File: src/rtl/float_multiplier_fp32_if.sv
// float_multiplier_fp32_if: operand/result bundle for the registered fp32 multiplier
interface float_multiplier_fp32_if;
  logic        valid_in;
  logic [31:0] a;
  logic [31:0] b;
  logic [31:0] result;
  logic        valid_out;
  modport master (output valid_in, a, b, input result, valid_out);
  modport slave (input valid_in, a, b, output result, valid_out);
endinterface

File: src/rtl/float_multiplier_fp32.sv
// float_multiplier_fp32: binary32 multiply, RNE rounding, flush-to-zero, one output register
module float_multiplier_fp32 (
  input  logic                    clk,
  input  logic                    rst_n,
  float_multiplier_fp32_if.slave  bus
);
  logic        s, a_zero, b_zero, a_inf, b_inf, a_nan, b_nan;
  logic        norm, guard, sticky, rnd, ovf, unf;
  logic [47:0] prod;
  logic [22:0] mant;
  logic [23:0] mant_r;
  logic [9:0]  e_n;
  logic [31:0] result_d, result_q;
  logic        valid_q;
  always_comb begin
    s      = bus.a[31] ^ bus.b[31];
    a_zero = bus.a[30:23] == 8'h00;
    b_zero = bus.b[30:23] == 8'h00;
    a_inf  = bus.a[30:23] == 8'hFF && bus.a[22:0] == 23'h0;
    b_inf  = bus.b[30:23] == 8'hFF && bus.b[22:0] == 23'h0;
    a_nan  = bus.a[30:23] == 8'hFF && bus.a[22:0] != 23'h0;
    b_nan  = bus.b[30:23] == 8'hFF && bus.b[22:0] != 23'h0;
    prod   = {24'h0, 1'b1, bus.a[22:0]} * {24'h0, 1'b1, bus.b[22:0]};
    norm   = prod[47];
    mant   = norm ? prod[46:24] : prod[45:23];
    guard  = norm ? prod[23] : prod[22];
    sticky = norm ? |prod[22:0] : |prod[21:0];
    rnd    = guard & (sticky | mant[0]);
    mant_r = {1'b0, mant} + {23'h0, rnd};
    // 10-bit two's complement exponent; bit 9 flags a negative (underflowed) value
    e_n    = {2'b0, bus.a[30:23]} + {2'b0, bus.b[30:23]} + {9'h0, norm} + {9'h0, mant_r[23]} - 10'd127;
    ovf    = !e_n[9] && e_n >= 10'd255;
    unf    = e_n[9] || e_n == 10'd0;
    result_d = (a_nan || b_nan || (a_inf && b_zero) || (b_inf && a_zero)) ? 32'h7FC00000 :
               (a_inf || b_inf)   ? {s, 8'hFF, 23'h0} :
               (a_zero || b_zero) ? {s, 31'h0} :
               ovf                ? {s, 8'hFF, 23'h0} :
               unf                ? {s, 31'h0} :
                                    {s, e_n[7:0], mant_r[22:0]};
  end
  always_ff @(posedge clk or negedge rst_n) begin
    if (!rst_n) begin
      result_q <= 32'h0;
      valid_q  <= 1'b0;
    end else begin
      valid_q <= bus.valid_in;
      if (bus.valid_in) result_q <= result_d;
    end
  end
  assign bus.result    = result_q;
  assign bus.valid_out = valid_q;
endmodule

File: src/flat_wrapper.sv
// flat-port wrapper written by rule: the top's interface ports become plain ports
module float_multiplier_fp32_flat 
  (clk, rst_n, bus_valid_in, bus_a, bus_b, bus_result, bus_valid_out);
  float_multiplier_fp32_if bus_i ();
  input  logic clk;
  input  logic rst_n;
  input wire logic [$bits(bus_i.valid_in)-1:0] bus_valid_in;
  input wire logic [$bits(bus_i.a)-1:0] bus_a;
  input wire logic [$bits(bus_i.b)-1:0] bus_b;
  output wire logic [$bits(bus_i.result)-1:0] bus_result;
  output wire logic [$bits(bus_i.valid_out)-1:0] bus_valid_out;
  assign bus_i.valid_in = bus_valid_in;
  assign bus_i.a = bus_a;
  assign bus_i.b = bus_b;
  assign bus_result = bus_i.result;
  assign bus_valid_out = bus_i.valid_out;
  float_multiplier_fp32 u_core (.clk(clk), .rst_n(rst_n), .bus(bus_i));
endmodule
File: config.mk
export PLATFORM = asap7
export DESIGN_NAME = float_multiplier_fp32_flat
export DESIGN_NICKNAME = d
export VERILOG_FILES = /design/src/rtl/float_multiplier_fp32_if.sv /design/src/rtl/float_multiplier_fp32.sv /design/src/flat_wrapper.sv
export SDC_FILE = /design/constraint.sdc
export NUM_CORES = 2
export LEC_CHECK = 0
export BUFFER_PORTS_ARGS = -buffer_cell BUFx4_ASAP7_75t_R
export CAP_MARGIN = 20
export CORE_AREA = 2.5 2.5 35.8 19.4
export CORNER = TC
export DETAILED_ROUTE_END_ITERATION = 16
export DIE_AREA = 0 0 38.3 21.9
export GPL_TIMING_DRIVEN = 0
export PLACE_DENSITY = 0.78
export SETUP_SLACK_MARGIN = 10.0
export SLEW_MARGIN = 20
export SYNTH_ARGS = -nofsm -noshare
export SYNTH_HDL_FRONTEND = slang
export SYNTH_SLANG_ARGS = --single-unit
export TNS_END_PERCENT = 5
File: constraint.sdc
# times in ps, capacitances in fF
create_clock -name clk -period 4040 [get_ports clk]
set_input_delay 808 -clock clk [delete_from_list [all_inputs] [get_ports clk]]
set_output_delay 808 -clock clk [all_outputs]
set_load 2 [all_outputs]
File: asap7_excerpts/config.mk
# Some lines of asap7/config.mk
# The design's config.mk overrides what is set with ?=.
export DONT_USE_CELLS          = *x1p*_ASAP7* *xp*_ASAP7*
export DONT_USE_CELLS          += SDF* ICG*
export PLACE_DENSITY ?= 0.60
export MIN_ROUTING_LAYER       ?= M2
export MIN_CLK_ROUTING_LAYER   ?= M4
export MAX_ROUTING_LAYER       ?= M7
File: asap7_excerpts/tech.lef
# Some lines of asap7/lef/asap7_tech_1x_201209.lef
LAYER M2
  TYPE ROUTING ;
  DIRECTION HORIZONTAL ;
  WIDTH 0.018 ;
  PITCH 0.045 0.036 ;
END M2
LAYER M3
  TYPE ROUTING ;
  DIRECTION VERTICAL ;
  PITCH 0.036 ;
  WIDTH 0.018 ;
END M3
LAYER M4
  TYPE ROUTING ;
  DIRECTION HORIZONTAL ;
  PITCH 0.048 ;
  WIDTH 0.024 ;
END M4
LAYER M5
  TYPE ROUTING ;
  DIRECTION VERTICAL ;
  PITCH 0.048 ;
  WIDTH 0.024 ;
END M5
LAYER M6
  TYPE ROUTING ;
  DIRECTION HORIZONTAL ;
  PITCH 0.064 ;
  WIDTH 0.032 ;
END M6
LAYER M7
  TYPE ROUTING ;
  DIRECTION VERTICAL ;
  PITCH 0.064 ;
  WIDTH 0.032 ;
  TYPE ROUTING ;
  DIRECTION VERTICAL ;
END M7
# Some lines of asap7/lef/asap7sc7p5t_28_R_1x_220121a.lef
SITE asap7sc7p5t
  CLASS CORE ;
  SIZE 0.054 BY 0.270 ;
END asap7sc7p5t
File: asap7_excerpts/setRC.tcl
# Some lines of asap7/setRC.tcl
# kohm/um and fF/um, for estimates until the routed wires are extracted.
set_layer_rc -layer M2 -resistance 4.62311E-02 -capacitance 1.84542E-01
set_layer_rc -layer M3 -resistance 3.63251E-02 -capacitance 1.53955E-01
set_layer_rc -layer M4 -resistance 2.03083E-02 -capacitance 1.89434E-01
set_layer_rc -layer M5 -resistance 1.93005E-02 -capacitance 1.71593E-01
set_layer_rc -layer M6 -resistance 1.18619E-02 -capacitance 1.76146E-01
set_layer_rc -layer M7 -resistance 1.25311E-02 -capacitance 1.47030E-01
set_wire_rc -signal -resistance 3.23151E-02 -capacitance 1.73323E-01
set_wire_rc -clock -resistance 5.13971E-02 -capacitance 1.44549E-01
File: asap7_excerpts/cells.lib
/* Parts of the Liberty data used for synthesis and timing (excerpt, values as in the source). It
   holds, for a selection of cell families, the type with the most total area after synthesis. Some
   cells of the worst setup path after layout are included. Some of that path's arcs have their
   delay table, with only the index points near the path's slews and loads. All files have the units
   and conditions of the first. Everything else is left out. */
/* asap7/lib/NLDM/asap7sc7p5t_INVBUF_RVT_TT_nldm_220122.lib.gz */
library (asap7sc7p5t_INVBUF_RVT_TT_nldm_211120) {
  delay_model : table_lookup;
  capacitive_load_unit (1,ff);
  leakage_power_unit : "1pW";
  time_unit : "1ps";
  voltage_unit : "1V";
  nom_temperature : 25;
  nom_voltage : 0.7;
  operating_conditions (PVT_0P7V_25C) {
    process : 1;
    temperature : 25;
    voltage : 0.7;
  }
  lu_table_template (delay_template_7x7_x1) {
    variable_1 : input_net_transition;
    variable_2 : total_output_net_capacitance;
  }
  cell (BUFx4_ASAP7_75t_R) {
    area : 0.10206;
    pin (Y) {
      direction : output;
      function : "A";
      max_capacitance : 184.32;
      timing () {
        related_pin : "A";
        timing_sense : positive_unate;
        timing_type : combinational;
        cell_fall (delay_template_7x7_x1) {
          index_1 ("5, 10");
          index_2 ("2.88, 5.76");
          values ( \
            "26.2343, 29.8807", \
            "27.8941, 31.5193" \
          );
        }
      }
    }
    pin (A) {
      direction : input;
      capacitance : 0.538751;
      rise_capacitance : 0.538751;
      fall_capacitance : 0.538594;
    }
  }
  cell (INVx1_ASAP7_75t_R) {
    area : 0.04374;
    leakage_power () {
      value : 51.1588;
    }
    pin (Y) {
      direction : output;
      function : "!A";
      max_capacitance : 46.08;
    }
    pin (A) {
      direction : input;
      capacitance : 0.619928;
      rise_capacitance : 0.619928;
      fall_capacitance : 0.619647;
    }
  }
}
/* asap7/lib/NLDM/asap7sc7p5t_SIMPLE_RVT_TT_nldm_211120.lib.gz */
library (asap7sc7p5t_SIMPLE_RVT_TT_nldm_211120) {
  lu_table_template (delay_template_7x7_x1) {
    variable_1 : input_net_transition;
    variable_2 : total_output_net_capacitance;
  }
  cell (AND2x2_ASAP7_75t_R) {
    area : 0.08748;
    leakage_power () {
      value : 149.786;
    }
    pin (Y) {
      direction : output;
      function : "(A * B)";
      max_capacitance : 92.16;
    }
    pin (A) {
      direction : input;
      capacitance : 0.483326;
      rise_capacitance : 0.483326;
      fall_capacitance : 0.470103;
    }
    pin (B) {
      direction : input;
      capacitance : 0.526322;
      rise_capacitance : 0.526025;
      fall_capacitance : 0.526322;
    }
  }
  cell (AND3x1_ASAP7_75t_R) {
    area : 0.08748;
    pin (Y) {
      direction : output;
      function : "(A * B * C)";
      max_capacitance : 46.08;
      timing () {
        related_pin : "C";
        timing_sense : positive_unate;
        timing_type : combinational;
        cell_rise (delay_template_7x7_x1) {
          index_1 ("40, 80");
          index_2 ("1.44, 2.88");
          values ( \
            "32.7618, 39.3041", \
            "37.2865, 43.9505" \
          );
        }
      }
    }
    pin (A) {
      direction : input;
      capacitance : 0.589755;
      rise_capacitance : 0.589102;
      fall_capacitance : 0.589755;
    }
    pin (B) {
      direction : input;
      capacitance : 0.553015;
      rise_capacitance : 0.553015;
      fall_capacitance : 0.541101;
    }
    pin (C) {
      direction : input;
      capacitance : 0.55229;
      rise_capacitance : 0.55229;
      fall_capacitance : 0.539277;
    }
  }
  cell (FAx1_ASAP7_75t_R) {
    area : 0.20412;
    leakage_power () {
      value : 212.189;
    }
    pin (CON) {
      direction : output;
      function : "(!A * !B) + (!A * !CI) + (!B * !CI)";
      max_capacitance : 46.08;
    }
    pin (SN) {
      direction : output;
      function : "(A * B * !CI) + (A * !B * CI) + (!A * B * CI) + (!A * !B * !CI)";
      max_capacitance : 46.08;
      timing () {
        related_pin : "CI";
        timing_sense : non_unate;
        timing_type : combinational;
        cell_fall (delay_template_7x7_x1) {
          index_1 ("20, 40");
          index_2 ("0.72, 1.44, 2.88, 5.76");
          values ( \
            "40.9192, 54.6979, 82.2491, 136.04", \
            "47.3049, 60.9557, 88.4718, 142.082" \
          );
        }
      }
    }
    pin (A) {
      direction : input;
      capacitance : 1.82696;
      rise_capacitance : 1.82329;
      fall_capacitance : 1.82696;
    }
    pin (B) {
      direction : input;
      capacitance : 1.99671;
      rise_capacitance : 1.99586;
      fall_capacitance : 1.99671;
    }
    pin (CI) {
      direction : input;
      capacitance : 1.49446;
      rise_capacitance : 1.4923;
      fall_capacitance : 1.49446;
    }
  }
  cell (NOR2x1_ASAP7_75t_R) {
    area : 0.08748;
    pin (Y) {
      direction : output;
      function : "(!A * !B)";
      max_capacitance : 46.08;
      timing () {
        related_pin : "A";
        timing_sense : negative_unate;
        timing_type : combinational;
        cell_rise (delay_template_7x7_x1) {
          index_1 ("10, 20, 40, 80");
          index_2 ("0.72, 1.44, 2.88");
          values ( \
            "11.0345, 13.9278, 19.6124", \
            "13.4771, 16.6966, 22.4117", \
            "16.7342, 20.6124, 27.3509", \
            "20.8504, 25.9927, 34.468" \
          );
        }
      }
    }
    pin (A) {
      direction : input;
      capacitance : 1.00136;
      rise_capacitance : 0.963743;
      fall_capacitance : 1.00136;
    }
    pin (B) {
      direction : input;
      capacitance : 1.01718;
      rise_capacitance : 1.01718;
      fall_capacitance : 1.01471;
    }
  }
  cell (OR5x1_ASAP7_75t_R) {
    area : 0.11664;
    pin (Y) {
      direction : output;
      function : "(A) + (B) + (C) + (D) + (E)";
      max_capacitance : 46.08;
      timing () {
        related_pin : "C";
        timing_sense : positive_unate;
        timing_type : combinational;
        cell_fall (delay_template_7x7_x1) {
          index_1 ("10, 20");
          index_2 ("1.44, 2.88, 5.76");
          values ( \
            "48.6544, 55.9246, 67.7961", \
            "50.6988, 57.9767, 69.8347" \
          );
        }
      }
    }
    pin (A) {
      direction : input;
      capacitance : 0.516661;
      rise_capacitance : 0.516661;
      fall_capacitance : 0.515297;
    }
    pin (B) {
      direction : input;
      capacitance : 0.469667;
      rise_capacitance : 0.458156;
      fall_capacitance : 0.469667;
    }
    pin (C) {
      direction : input;
      capacitance : 0.468006;
      rise_capacitance : 0.456165;
      fall_capacitance : 0.468006;
    }
    pin (D) {
      direction : input;
      capacitance : 0.468636;
      rise_capacitance : 0.457041;
      fall_capacitance : 0.468636;
    }
    pin (E) {
      direction : input;
      capacitance : 0.505944;
      rise_capacitance : 0.493509;
      fall_capacitance : 0.505944;
    }
  }
  cell (XNOR2x2_ASAP7_75t_R) {
    area : 0.16038;
    leakage_power () {
      value : 236.537;
    }
    pin (Y) {
      direction : output;
      function : "(A * B) + (!A * !B)";
      max_capacitance : 92.16;
    }
    pin (A) {
      direction : input;
      capacitance : 0.972655;
      rise_capacitance : 0.968393;
      fall_capacitance : 0.972655;
    }
    pin (B) {
      direction : input;
      capacitance : 0.940348;
      rise_capacitance : 0.940348;
      fall_capacitance : 0.83577;
    }
  }
}
Word level (Yosys, flattened, before mapping). Index checks and enable logic that the tools add are counted. Widths: inputs -> output; s select.

Register bits after elaboration: 33. Bits of input ports: 67. Output and inout port bits: 33. Word-level logic and storage cells: 45.

Add/subtract/negate cells: 5. Multiply operators: 1. Order comparisons: 1. Equal/unequal tests: 2. Multiplexer cells: 8. Bitwise logic cells: 3. Reductions and logical operators: 23.

Operator list (number): $mux 31 (4); $mul 24x24->48 (1); $logic_not 23->1 (2); $reduce_bool 23->1 (2); $mux 32 (1); $add 23x1->24 (1); $mux 23 (1); $reduce_or 23->1 (1); $reduce_or 22->1 (1); $add 10x1->10 (2); $eq 8x8->1 const B (2); $logic_not 8->1 (2); $ge 10x8->1 const B (1); $logic_not 10->1 (1); $sub 10x7->10 const B (1); $add 8x8->9 (1); $logic_and 1x1->1 (7); $logic_or 1x1->1 (6); $mux 1 (2); $and 1x1->1 (1); $logic_not 1->1 (1); $or 1x1->1 (1); $xor 1x1->1 (1).

Depth between registers and ports, before layout.
Word-level depth: 15. Mapped depth: 45. Depth with buffers taken out: 38.

Least setup slack after synthesis. No wires, ideal clock.

Kind: input -> register. Start point: input port bus_a[22]. End point: register u_core.result_q[11] (netlist: u_core.bus.result[11]). Data arrival time: 2197.6 ps. Setup slack: 1833.7 ps. Cell stages on the path: 42. Buffers on the path: 7. Cells stage by stage: BUFx6f BUFx2 BUFx2 BUFx2 AND2x2 FAx1 FAx1 INVx1 FAx1 FAx1 INVx1 FAx1 INVx1 FAx1 INVx1 FAx1 XOR2x2 AND4x1 [6 not listed] OR3x1 BUFx3 BUFx3 AOI21x1 AO211x2 OR3x1 NOR2x1 FAx1 NOR2x1 AND3x1 NAND2x1 XOR2x2 INVx1 OR5x1 AOI21x1 NOR3x1 BUFx3 AO32x1.

Cells in the longest elaborated chain, start to end: 15. Elaborated cells between the ends (all ways): 30. Classes of those cells: 4 x add/sub; 1 x mul; 1 x order compare; 8 x mux; 2 x bitwise; 14 x reduce/logical.

Ends and longest elaborated chain: from (decl) (RTL line flat_wrapper.sv:8) `input wire logic [$bits(bus_i.a)-1:0] bus_a;`; parallel branches: the longest is 14 deep, another holds $mul 24x24->48; $mux 32 * (RTL line float_multiplier_fp32.sv:34) `result_d = (a_nan || b_nan || (a_inf && b_zero) || (b_inf && a_zero)) ? 32'h7FC00000 :`; to (signal assigned) (RTL line float_multiplier_fp32.sv:47) `if (bus.valid_in) result_q <= result_d;`; to (decl) (RTL line float_multiplier_fp32.sv:13) `logic [31:0] result_d, result_q;`.

Every way passes the cells marked *. A chain may end at the register's enable or synchronous reset.

Final worst setup path.
Start point: input port bus_a[1]. End point: register u_core.result_q[20] (netlist: u_core.bus.result[20]).

Cells in the longest elaborated chain, start to end: 15. Elaborated cells between the ends (all ways): 31. Classes of those cells: 4 x add/sub; 1 x mul; 1 x order compare; 8 x mux; 2 x bitwise; 15 x reduce/logical.

Ends and longest elaborated chain (RTL line): parallel branches: the longest is 14 deep, another holds $mul 24x24->48; $mux 32 * (float_multiplier_fp32.sv:34).

Marks and branches as above.

Use of the excerpt's cells after synthesis.
Instances and area: FAx1 (number 479, area of all instances 97.773 µm²); AND2x2 (number 522, area of all instances 45.665 µm²); INVx1 (number 852, area of all instances 37.266 µm²); XNOR2x2 (number 137, area of all instances 21.972 µm²); NOR2x1 (number 73, area of all instances 6.386 µm²); AND3x1 (number 46, area of all instances 4.024 µm²); OR5x1 (number 11, area of all instances 1.283 µm²); other types (33) (number 900, area of all instances 108.854 µm²); total (number 3020, area of all instances 323.224 µm²).

Worst setup path after layout, arc by arc. With extracted wires. A load is pins plus wire; the timer also models wire resistance, so a delay can differ from the table's value at that load.

Kind: input -> register. Input arrival: 808.0 ps.

Arcs: BUFx4 (timing arc A -> Y, edges fall -> fall, input wire delay 0.1 ps, input transition 0.2 ps, load 1.69 fF, arc delay 23.1 ps, arrival at the output 831.2 ps); BUFx2 (timing arc A -> Y, edges fall -> fall, input wire delay 0.1 ps, input transition 11.0 ps, load 10.85 fF, arc delay 35.2 ps, arrival at the output 866.4 ps); BUFx2 (timing arc A -> Y, edges fall -> fall, input wire delay 5.0 ps, input transition 47.3 ps, load 11.26 fF, arc delay 48.0 ps, arrival at the output 919.4 ps); BUFx2 (timing arc A -> Y, edges fall -> fall, input wire delay 2.0 ps, input transition 46.7 ps, load 10.16 fF, arc delay 46.5 ps, arrival at the output 967.9 ps); BUFx2 (timing arc A -> Y, edges fall -> fall, input wire delay 2.1 ps, input transition 42.7 ps, load 10.08 fF, arc delay 45.0 ps, arrival at the output 1015.1 ps); NAND2x1 (timing arc B -> Y, edges fall -> rise, input wire delay 3.1 ps, input transition 43.2 ps, load 1.56 fF, arc delay 23.8 ps, arrival at the output 1041.9 ps); FAx1 (timing arc CI -> SN, edges rise -> fall, input wire delay 0.1 ps, input transition 30.9 ps, load 2.04 fF, arc delay 69.4 ps, arrival at the output 1111.4 ps); FAx1 (timing arc B -> SN, edges fall -> fall, input wire delay 0.1 ps, input transition 64.7 ps, load 0.95 fF, arc delay 58.7 ps, arrival at the output 1170.3 ps); INVx1 (timing arc A -> Y, edges fall -> rise, input wire delay 0.1 ps, input transition 34.4 ps, load 2.12 fF, arc delay 22.4 ps, arrival at the output 1192.8 ps); FAx1 (timing arc B -> SN, edges rise -> fall, input wire delay 0.2 ps, input transition 27.3 ps, load 0.66 fF, arc delay 42.2 ps, arrival at the output 1235.2 ps); INVx1 (timing arc A -> Y, edges fall -> rise, input wire delay 0.0 ps, input transition 25.9 ps, load 3.12 fF, arc delay 23.9 ps, arrival at the output 1259.1 ps); FAx1 (timing arc B -> SN, edges rise -> fall, input wire delay 0.8 ps, input transition 33.5 ps, load 1.02 fF, arc delay 51.0 ps, arrival at the output 1310.9 ps); [22 not listed]; NOR2x1 (timing arc A -> Y, edges fall -> rise, input wire delay 0.1 ps, input transition 19.6 ps, load 2.05 fF, arc delay 18.9 ps, arrival at the output 2070.9 ps); FAx1 (timing arc A -> CON, edges rise -> fall, input wire delay 0.2 ps, input transition 24.8 ps, load 3.52 fF, arc delay 36.1 ps, arrival at the output 2107.1 ps); NOR2x1 (timing arc A -> Y, edges fall -> rise, input wire delay 0.3 ps, input transition 58.3 ps, load 2.33 fF, arc delay 27.6 ps, arrival at the output 2135.1 ps); AND3x1 (timing arc C -> Y, edges rise -> rise, input wire delay 0.1 ps, input transition 44.0 ps, load 2.11 fF, arc delay 36.2 ps, arrival at the output 2171.4 ps); NAND2x1 (timing arc B -> Y, edges rise -> fall, input wire delay 0.3 ps, input transition 26.3 ps, load 2.83 fF, arc delay 19.2 ps, arrival at the output 2190.8 ps); XOR2x2 (timing arc B -> Y, edges fall -> rise, input wire delay 0.3 ps, input transition 30.7 ps, load 0.70 fF, arc delay 38.9 ps, arrival at the output 2230.0 ps); INVx1 (timing arc A -> Y, edges rise -> fall, input wire delay 0.0 ps, input transition 11.1 ps, load 1.69 fF, arc delay 11.3 ps, arrival at the output 2241.3 ps); OR5x1 (timing arc C -> Y, edges fall -> fall, input wire delay 0.1 ps, input transition 14.4 ps, load 1.99 fF, arc delay 52.2 ps, arrival at the output 2293.7 ps); AOI21x1 (timing arc B -> Y, edges fall -> rise, input wire delay 0.2 ps, input transition 27.7 ps, load 3.95 fF, arc delay 30.2 ps, arrival at the output 2324.0 ps); NOR3x1 (timing arc B -> Y, edges rise -> fall, input wire delay 0.3 ps, input transition 44.0 ps, load 1.62 fF, arc delay 25.4 ps, arrival at the output 2349.7 ps); BUFx3 (timing arc A -> Y, edges fall -> fall, input wire delay 0.2 ps, input transition 25.0 ps, load 6.24 fF, arc delay 29.7 ps, arrival at the output 2379.6 ps); AO32x1 (timing arc A1 -> Y, edges fall -> fall, input wire delay 1.2 ps, input transition 20.0 ps, load 0.89 fF, arc delay 31.1 ps, arrival at the output 2412.0 ps).

Data arrival time: 2412.1 ps. Required time: 4080.1 ps. Setup slack: 1668.0 ps.

==> impl_results.md <==
* Outcome: complete, no violations
* Vias per cell at 7.287
* Die Y at 21.90 µm
* Htree depth at 2
* Seq/Total Area, Yosys at 0.03870
* Clock Path Buffers at 2
* RSZ-0062 raised after global routing: false
* Post-CTS Setup Bufs at 0
* Fmax at 421.6 MHz
* Cells after Synth at 3020
* Worst slew pin tran at 244.0 ps
* Drt pass-1 iters at 4
* Worst slew margin at 0.2376
* Hold-fix buffers at CTS at 0
* WL M4 at 1796 µm
* WL M2 at 2360 µm
* Max Cap Viol at 0
* Total Wirelength at 8018 µm
* Skew final at 0 ps
* Synthesis-to-layout area growth at 4.863%
* Final setup TNS at 0 ps
* Clock-pin transition on the worst setup and hold timing paths at 13 ps
* Initial Utilization at 0.5909
* Period utilization at 0.5871
* Inst Count DP at 3291
* Total GRT Usage at 0.1150
* Period minus WS final at 2372 ps
* DP HPWL at 7017 µm
* DR WL M3 at 3605 µm
* Largest net degree at the start of global routing at 34
* Main combinational cell family by area after synthesis: adder cells
* Filler cell count in the final layout at 2879
* Final ANT Viol Nets at 0
* Distinct cells, synth at 40
* Slowest CP cell: FAx1
* Adder-Cell Fraction of Synth Area at 0.3179
* Ys Warns at 1
* Compound-Gate Fraction of Synth Area at 0.1059
* Final hold vios at 0
* DR DRC count at 0
* CP max stage delay at 136 ps
* Yosys reg bits at 33
* Placed cell areas at 337.9 µm²
* Launch point of the worst reg-to-reg path: u_core.bus.result[22]
* Wire length per cell at 2.432 µm
* Antenna fix cells at 0
* Post-synthesis xor/xnor area fraction at 0.1171
* Share of cells above drive strength 1 at 0.3760
* Sequential cell area at 12.51 µm²
* CP Capture Type: register
* Rows at 61
* Grt ovf at 0
* Root buf cell: BUFx8
* Port Buf Inserts at 86
* First-pass GRT wire length at 12350 µm
* CTS tree: done
* Total Nets Final at 3691
* Critical path launch point: bus_a[1]
* Worst Path Arrival at 2412 ps
* Syn_area_per_cell at 0.1070 µm²
* Worst hold path class: reg2reg
* Max Slew Vio Count at 0
* Vias after detailed routing at 24020
* Area of the multi-input gates at 262.9 µm²
* Die width at 38.30 µm
* Inserted Clock Buffers at 5
* Io pins at 100
* Design area at 338.9 µm²
* Hold Path Origin: u_core.bus.result[31]
* Top FF cell, synth: DFFASRHQNx1
* CP Max Fanout at 10
* Crit-path most repeated cell: FAx1
* Die area at 838.8 µm²
* Critical Path Start Type: input pin
* Number of global-route vias before repair at 22580
* Critical path data required time at 4080 ps
* CTS Sinks at 33
* Core Box Area at 547.0 µm²
* GPL Wtd Cong at 0.6742
* Ys async rst share at 1.000
* Setup Viol. Count Final at 0
* Worst Setup Path Type: in2reg
* Detailed Route Iter0 Violations at 537
* Post-Syn Area at 323.2 µm²
* Worst-Skew Late Latency at 46 ps
* Post-synthesis simple-gate area fraction at 0.2724
* Post_cts resized at 0
* Fin cells at 3297
==> synthesized netlist by cell type, types with 14 or more instances <==
| master | count | area [µm²] |
|---|---|---|
| AND3x1 | 46 | 4.024 |
| OR2x2 | 42 | 3.674 |
| BUFx2 | 134 | 9.769 |
| OAI21x1 | 17 | 1.983 |
| XOR2x2 | 99 | 15.88 |
| AOI21x1 | 21 | 2.449 |
| AO21x1 | 66 | 5.774 |
| AND2x2 | 522 | 45.66 |
| NAND2x1 | 137 | 11.98 |
| DFFASRHQNx1 | 33 | 12.51 |
| FAx1 | 479 | 97.77 |
| INVx1 | 852 | 37.27 |
| OR3x1 | 32 | 2.799 |
| AOI211x1 | 14 | 2.449 |
| OA21x2 | 51 | 5.205 |
| OR4x1 | 33 | 3.368 |
| AND4x1 | 41 | 4.184 |
| NOR2x1 | 73 | 6.386 |
| MAJx2 | 38 | 4.986 |
| XNOR2x2 | 137 | 21.97 |
==> flip-flops by register name (all words and copies together) (netlist names) <==
| name | cells |
|---|---|
| u_core.bus.result | 32 |
| u_core.bus.valid_out | 1 |
==> stage by stage <==
step	hold WS, ps	setup slack [ps]	util
after CTS	57.87	1686	0.6197
after detailed placement	58.13	1636	0.6177
after global routing	59.39	1614	0.6197
after global placement	56.95	1645	0.6177
after floorplan	55.01	1834	-
final	58.11	1668	0.6197
==> layer usage <==
layer	track usage	up-vias	share of wire
M1	-	8085	-
M2	0.2559	13370	0.29
M3	0.2172	2307	0.45
M4	0.07229	239	0.22
M5	0.01882	20	0.029
M6	0	0	0.0024
M7	0	-	0
==> worst max-delay path, delay by kind of cell <==
family	cells	cell delay (ps)
AOI/OAI and AO/OA	8	261
xor gates and xnor gates	1	39
adders and majority gates	8	486
buffers and inverters	14	405
and+or+nand+nor	13	390
==> path summary, 6_finish.rpt <==
path                       cells past startpoint                    end  slack, ps
setup / recovery                              44  u_core.bus.result[20]       1668
hold / removal                                 1  u_core.bus.result[31]         58
setup reg to reg                               3  u_core.bus.result[22]       3882
hold reg to reg                                1  u_core.bus.result[31]         58
max in group asynchronous                      1   u_core.bus.result[2]       3242
min in group asynchronous                      1  u_core.bus.result[18]        771
==> cells by family after synthesis <==
logic type,after synthesis
buf+inv,994
other cells,1
compound gates,271
fa+ha+maj,517
xor+xnor,236
flops,33
simple gates,968
==> cell usage in the layout, fill, tap and decap left out, types with 42 or more instances in the layout <==
cell     synthesis  layout
OA21x2          51      51
BUFx2          134     134
FAx1           479     479
AND3x1          46      46
INVx1          852     852
NOR2x1          73      73
AO21x1          66      66
NAND2x1        137     137
XNOR2x2        137     137
AND2x2         522     522
BUFx4            0      86
OR2x2           42      42
XOR2x2          99      99
==> cell type report <==
class,count,area share
timing repair buffer,86,0.02590
tie,33,0.004259
multi-input combinational,1992,0.7756
buffer,142,0.03106
sequential,33,0.03691
tap,153,0.01316
clock buffer,6,0.003183
inverter,852,0.1099
Power is not shown: default switching activity piles up to over one toggle a cycle in this logic, so the estimate is an artifact.
